### src/rtl/letc_core_pkg.sv
// Shared types for the LETC core M1 stage: memory op encodings, E->M1 and M1->M2 bundles,
// the M1 request FSM state enum, and small helpers for offset/alignment handling.
package letc_core_pkg;

    localparam int XLEN   = 32;
    localparam int MASK_W = XLEN / 8;

    typedef logic [XLEN-1:0]   word_t;
    typedef logic [4:0]        reg_idx_t;
    typedef logic [MASK_W-1:0] byte_mask_t;

    typedef enum logic [1:0] {
        MEM_OP_NOP   = 2'd0,
        MEM_OP_LOAD  = 2'd1,
        MEM_OP_STORE = 2'd2,
        MEM_OP_AMO   = 2'd3
    } mem_op_e;

    typedef enum logic [1:0] {
        MEM_SIZE_BYTE = 2'd0,
        MEM_SIZE_HALF = 2'd1,
        MEM_SIZE_WORD = 2'd2
    } mem_size_e;

    typedef enum logic [3:0] {
        AMO_OP_SWAP = 4'd0,
        AMO_OP_ADD  = 4'd1,
        AMO_OP_XOR  = 4'd2,
        AMO_OP_AND  = 4'd3,
        AMO_OP_OR   = 4'd4,
        AMO_OP_MIN  = 4'd5,
        AMO_OP_MAX  = 4'd6,
        AMO_OP_MINU = 4'd7,
        AMO_OP_MAXU = 4'd8
    } amo_alu_op_e;

    typedef enum logic [1:0] {
        M1_IDLE = 2'd0,
        M1_REQ  = 2'd1,
        M1_HELD = 2'd2
    } m1_state_e;

    typedef struct packed {
        word_t       pc;
        reg_idx_t    rd_idx;
        logic        rd_we;
        word_t       alu_result;
        word_t       rs2_val;
        mem_op_e     mem_op;
        mem_size_e   mem_size;
        amo_alu_op_e amo_op;
    } e_to_m1_s;

    typedef struct packed {
        word_t       pc;
        reg_idx_t    rd_idx;
        logic        rd_we;
        word_t       alu_result;
        word_t       rs2_val;
        mem_op_e     mem_op;
        mem_size_e   mem_size;
        amo_alu_op_e amo_op;
        logic [1:0]  byte_off;
        logic        misaligned;
    } m1_to_m2_s;

    // Half needs an even offset, word needs offset zero.
    function automatic logic is_misaligned(input mem_size_e size, input logic [1:0] off);
        logic result;
        case (size)
            MEM_SIZE_HALF: result = off[0];
            MEM_SIZE_WORD: result = (off != 2'b00);
            default:       result = 1'b0;
        endcase
        return result;
    endfunction

    // Round an offset down to the natural boundary of the access size.
    function automatic logic [1:0] aligned_off(input mem_size_e size, input logic [1:0] off);
        logic [1:0] result;
        case (size)
            MEM_SIZE_BYTE: result = off;
            MEM_SIZE_HALF: result = {off[1], 1'b0};
            default:       result = 2'b00;
        endcase
        return result;
    endfunction

endpackage

### src/rtl/letc_core_store_align.sv
// Combinational store lane aligner: shifts rs2 data into its byte lanes and builds the byte mask.
module letc_core_store_align
    import letc_core_pkg::*;
(
    input  mem_size_e   size,
    input  logic [1:0]  off,
    input  word_t       rs2_val,
    output word_t       wdata,
    output byte_mask_t  wmask
);

    always_comb begin
        case (size)
            MEM_SIZE_BYTE: wmask = 4'b0001 << off;
            MEM_SIZE_HALF: wmask = 4'b0011 << off;
            default:       wmask = 4'b1111;
        endcase
    end

    assign wdata = rs2_val << {off, 3'b000};

endmodule

### src/rtl/letc_core_stage_memory1.sv
// LETC M1 stage: captures E's bundle, issues dmem requests over valid/ready, forwards to M2.
// Optional LETC_CORE_M1_MISALIGN_CHECK_EN: misaligned accesses skip the request and are flagged.
module letc_core_stage_memory1
    import letc_core_pkg::*;
(
    input  logic        clk,
    input  logic        rst,

    output logic        m1_ready,
    input  logic        m1_flush,
    input  logic        m1_stall,

    input  logic        e_to_m1_valid,
    input  e_to_m1_s    e_to_m1,

    output logic        dmem_req_valid,
    input  logic        dmem_req_ready,
    output word_t       dmem_req_addr,
    output logic        dmem_req_wen,
    output word_t       dmem_req_wdata,
    output byte_mask_t  dmem_req_wmask,
    output mem_size_e   dmem_req_size,
    output amo_alu_op_e dmem_req_amo,

    output logic        m1_to_m2_valid,
    output m1_to_m2_s   m1_to_m2
);

    logic       valid_reg;
    e_to_m1_s   inst_reg;
    m1_state_e  state_reg;
    m1_state_e  state_next;

    logic       is_mem;
    logic       misaligned;
    logic       fault;
    logic       handshake;
    logic [1:0] byte_off;
    logic [1:0] req_off;

    // Flush beats stall so a killed instruction can never re-issue its request.
    always_ff @(posedge clk or posedge rst) begin
        if (rst) begin
            valid_reg <= 1'b0;
        end else if (m1_flush) begin
            valid_reg <= 1'b0;
        end else if (!m1_stall && m1_ready) begin
            valid_reg <= e_to_m1_valid;
        end
    end

    always_ff @(posedge clk) begin
        if (!m1_stall && m1_ready) begin
            inst_reg <= e_to_m1;
        end
    end

    assign byte_off = inst_reg.alu_result[1:0];
    assign is_mem   = (inst_reg.mem_op != MEM_OP_NOP);

`ifdef LETC_CORE_M1_MISALIGN_CHECK_EN
    assign misaligned = is_misaligned(inst_reg.mem_size, byte_off);
    assign fault      = is_mem && misaligned;
    assign req_off    = byte_off;
`else
    assign misaligned = 1'b0;
    assign fault      = 1'b0;
    assign req_off    = aligned_off(inst_reg.mem_size, byte_off);
`endif

    always_ff @(posedge clk or posedge rst) begin
        if (rst) begin
            state_reg <= M1_IDLE;
        end else begin
            state_reg <= state_next;
        end
    end

    // IDLE covers the first cycle of a fresh request; REQ means it has been waiting.
    always_comb begin
        state_next = state_reg;
        case (state_reg)
            M1_IDLE, M1_REQ: begin
                if (m1_flush) begin
                    state_next = M1_IDLE;
                end else if (handshake) begin
                    state_next = m1_stall ? M1_HELD : M1_IDLE;
                end else begin
                    state_next = dmem_req_valid ? M1_REQ : M1_IDLE;
                end
            end
            M1_HELD: begin
                if (m1_flush || !m1_stall) begin
                    state_next = M1_IDLE;
                end
            end
            default: state_next = M1_IDLE;
        endcase
    end

    always_comb begin
        dmem_req_valid = 1'b0;
        case (state_reg)
            M1_IDLE, M1_REQ: dmem_req_valid = valid_reg && is_mem && !fault;
            default:         dmem_req_valid = 1'b0;
        endcase
        m1_to_m2_valid = valid_reg && !m1_flush && !m1_stall
                      && (!is_mem || fault || (dmem_req_valid && dmem_req_ready)
                          || (state_reg == M1_HELD));
    end

    assign handshake = dmem_req_valid && dmem_req_ready;
    assign m1_ready  = !(dmem_req_valid && !dmem_req_ready);

    assign dmem_req_addr = {inst_reg.alu_result[XLEN-1:2], req_off};
    assign dmem_req_wen  = (inst_reg.mem_op == MEM_OP_STORE);
    assign dmem_req_size = inst_reg.mem_size;
    assign dmem_req_amo  = inst_reg.amo_op;

    letc_core_store_align u_store_align (
        .size    (inst_reg.mem_size),
        .off     (req_off),
        .rs2_val (inst_reg.rs2_val),
        .wdata   (dmem_req_wdata),
        .wmask   (dmem_req_wmask)
    );

    always_comb begin
        m1_to_m2.pc         = inst_reg.pc;
        m1_to_m2.rd_idx     = inst_reg.rd_idx;
        m1_to_m2.rd_we      = inst_reg.rd_we;
        m1_to_m2.alu_result = inst_reg.alu_result;
        m1_to_m2.rs2_val    = inst_reg.rs2_val;
        m1_to_m2.mem_op     = inst_reg.mem_op;
        m1_to_m2.mem_size   = inst_reg.mem_size;
        m1_to_m2.amo_op     = inst_reg.amo_op;
        m1_to_m2.byte_off   = byte_off;
        m1_to_m2.misaligned = misaligned;
    end

endmodule
### config.mk
export PLATFORM = ihp-sg13g2
export DESIGN_NAME = letc_core_stage_memory1
export DESIGN_NICKNAME = d
export VERILOG_FILES = /design/src/rtl/letc_core_pkg.sv /design/src/rtl/letc_core_store_align.sv /design/src/rtl/letc_core_stage_memory1.sv
export SDC_FILE = /design/constraint.sdc
export NUM_CORES = 1
export LEC_CHECK = 0
export BUFFER_PORTS_ARGS = -buffer_cell sg13g2_buf_2
export CORE_MARGIN = 35
export CORE_UTILIZATION = 42
export CTS_CLUSTER_DIAMETER = 120
export CTS_CLUSTER_SIZE = 4
export DETAILED_ROUTE_END_ITERATION = 10
export PLACE_DENSITY = 0.87
export SLEW_MARGIN = 10
export SYNTH_ARGS = -nofsm -noshare
export SYNTH_HDL_FRONTEND = slang
export SYNTH_SLANG_ARGS = --single-unit
### constraint.sdc
create_clock -name clk -period 1.05 [get_ports clk]
set_clock_uncertainty 0.05 [all_clocks]
set_input_delay 0.2625 -clock clk [delete_from_list [all_inputs] [get_ports clk]]
set_output_delay 0.2625 -clock clk [all_outputs]
set_load 0.02 [all_outputs]
==> flow_metrics.py <==
metrics = {
    "status": {
        "status": "complete, but fails checks",
        "violations": "fanout limit, setup timing",
    },
    "layout": {
        "largest_reg_flops": 74,
        "fin_nets": 1054,
        "drive_gt1_share_pct": 54.57,
        "fin_util_pct": 81.40,
        "final_cell_count_no_fill": 951,
        "insertedDiodeCount": 0,
        "fill_cells": 669,
        "area_growth_pct": 89.10,
    },
    "placement": {
        "dp_hpwl_um": 25370,
        "place.gp.congestion": 0.6107,
        "io_buffers": 305,
        "pre_cts_ws_ps": -287.9,
        "place_inst": 821,
    },
    "sta": {
        "period_minus_slack_ps": 1672,
        "setup_ws_ps": -622.4,
        "whs_ps": 31.10,
        "slew_violations": 0,
        "finalCritPeriodShare_pct": 159.3,
        "drv_fanout": 1,
        "finalSetupViolCount": 161,
        "rsz0062_at_grt": "yes",
        "hold_viol_final": 0,
        "tightest_slew_ps": 178.6,
        "fmax_ghz": 0.5979,
        "slew_headroom_pct": 92.88,
    },
    "flow_run": {
        "max_cap_violations": 0,
    },
    "synthesis": {
        "ys_types": 24,
        "netlist_top_cells_count": "121 x mux2_1, 113 x dfrbpq_1, 43 x buf_1, 30 x nand2_1, 21 x o21ai_1",
        "ys_ff_latch": 113,
        "ys_seq_area_share_pct": 58.06,
        "synth_area_leaders": "dfrbpq_1 58%, mux2_1 23%, buf_16 5.2%",
        "synthSimpleGateAreaFrac_pct": 5.233,
        "synth_comb_area_leader": "multiplexers",
        "muxShareOfSynthArea_pct": 23.03,
        "synthXorXnorAreaFrac_pct": 0,
        "yosysMostFrequentCell": "mux2_1",
        "yosys_most_used_dff": "dfrbpq_1",
        "yosys.area.top_type_share_pct": 58.06,
        "syn_avg_cell_area_um2": 23.54,
        "syn_area_um2": 9535,
        "yosys.area.top_type": "dfrbpq_1",
        "syn_inst": 405,
        "synth-compound-area-share_pct": 3.768,
        "ys_warn_count": 1,
    },
    "worst_setup_path": {
        "endpoint_kind": "output pin",
        "crit_arrival_ps": 1360,
        "crit_type": "reg -> out",
        "crit_required_ps": 740,
        "critical-path-top-delay-family": "buffers and inverters",
        "max_stage_delay_ps": 180,
        "crit_buf_inv": 4,
        "slowest_stage": "dfrbpq_2",
        "path_cells": "nand2b_1 > buf_8 > inv_8 > buf_16 > and2_2 > a21oi_2 > o21ai_1 > buf_2",
        "crit_path_max_fanout": 7,
        "start_kind": "flop",
    },
    "detailed_routing": {
        "vias_per_cell": 5.426,
        "drc": 0,
        "initialDrtViolationCount": 453,
        "vias": 5160,
        "dr.pass1.iters": 5,
        "drt_wl_total_um": 39060,
        "final_antenna_net_count": 0,
        "wire_per_inst_um": 41.07,
    },
    "pwr": {
        "power_density_nw_per_um2": 968.9,
        "power_mw": 17.47,
        "peakVddDrop_uv": 13860,
        "leakagePower_nw": 521.8,
    },
    "die": {
        "core_area_um2": 22150,
        "fp.dieW_um": 220.7,
        "die_area_um2": 48700,
        "ios": 307,
        "fp-row-count": 39,
        "taps": 0,
        "start_util_pct": 43.05,
        "die_y_um": 220.7,
    },
    "clock_tree": {
        "htreeDepth": 5,
        "cts_made_buffers": 49,
        "root_buffer": "buf_8",
        "clk_pin_slew_worst_paths_ps": 20,
        "cts_max_path_buffers": 3,
        "cts_tree": "done",
        "clk_latency_ps": 370,
        "cts.sink_count": 113,
    },
    "global_routing": {
        "grt_pass1_wl_um": 43460,
        "grt_pass1_vias": 4856,
        "antenna_found_initial": 0,
        "grt_max_degree": 17,
        "grt_usage_pct": 8.546,
        "grt_remaining_overflow": 0,
    },
    "min_path": {
        "hp-class": "in -> reg",
    },
}
routing by layer:
metal   GRT usage, %  vias to the layer above  wire length, µm
Metal5             0                        -                0
Metal1             -                     2416                -
Metal4       0.08027                        0             1638
Metal2         22.41                     2538            22510
Metal3         12.72                      206            14920
worst paths after layout:
kind,start,to,slack [ps],cells after the start
max,dmem_req_size[1],dmem_req_wdata[31],-620,8
min,e_to_m1[83],m1_to_m2[86],30,2
max reg2reg,m1_to_m2[10],m1_to_m2[95],-230,10
min reg2reg,m1_to_m2[108],m1_to_m2[108],270,1
max in group asynchronous,rst,state_reg[1],810,2
min in group asynchronous,rst,state_reg[0],110,2
power breakdown:
group / internal (mW) / switching (mW)
clock network: 4.55 / 1.86
registers: 6.45 / 0.350
logic: 2.36 / 1.89
cell families (layout without fill, tap and decap cells):
kind of cell           Yosys count  count (layout)
muxes                          121             121
DFF                            113             113
buffers and inverters           70             507
and+or+nand+nor                 60              60
AOI/OAI and AO/OA               39              39
other                            2             111
through the flow:
step | cell area [µm²] | setup TNS [ps]
6_report | 18030 | -42370
4_1_cts | 15970 | -24160
3_5_place_dp | 13120 | -10520
2_1_floorplan | 10450 | -14230
5_1_grt | 18030 | -52500
3_3_place_gp | 13110 | -8042
layout by cell type, fill, tap and decap left out:
cell type and n:
a21oi_1 2, a21oi_2 16, and2_1 12, and2_2 1
buf_1 30, buf_16 54, buf_2 253, buf_4 2
buf_8 128, dfrbpq_1 74, dfrbpq_2 39, dlygate4sd3_1 14
inv_1 23, inv_2 1, inv_4 1, inv_8 1
mux2_1 121, nand2_1 14, nand2_2 17, nand2b_1 1
nand3_1 5, nand3b_1 1, nor2_2 2, nor2b_1 2
nor2b_2 2, nor3_2 2, o21ai_1 21, or2_1 1
tiehi 110, tielo 1
what timing repair did:
item,4_1_cts,5_1_grt
setup buffers,27,45
endpoints found under the setup margin,93,204
hold endpoints to repair,2,13
hold buffers,1,13
resized for setup,128,182
pin swaps,17,21
gates cloned,0,0
cell type report:
cell class / count / area, µm² / area share [%]
inverters: 11 / 79.83 / 0.4428
tie cells: 111 / 805.6 / 4.468
repair buffers: 432 / 6735 / 37.36
clock buffers: 49 / 1504 / 8.343
clock inverters: 15 / 81.65 / 0.4529
multi-input cells: 220 / 3217 / 17.84
flip-flops and latches: 113 / 5607 / 31.10
Power figures use the tool's default switching activity.
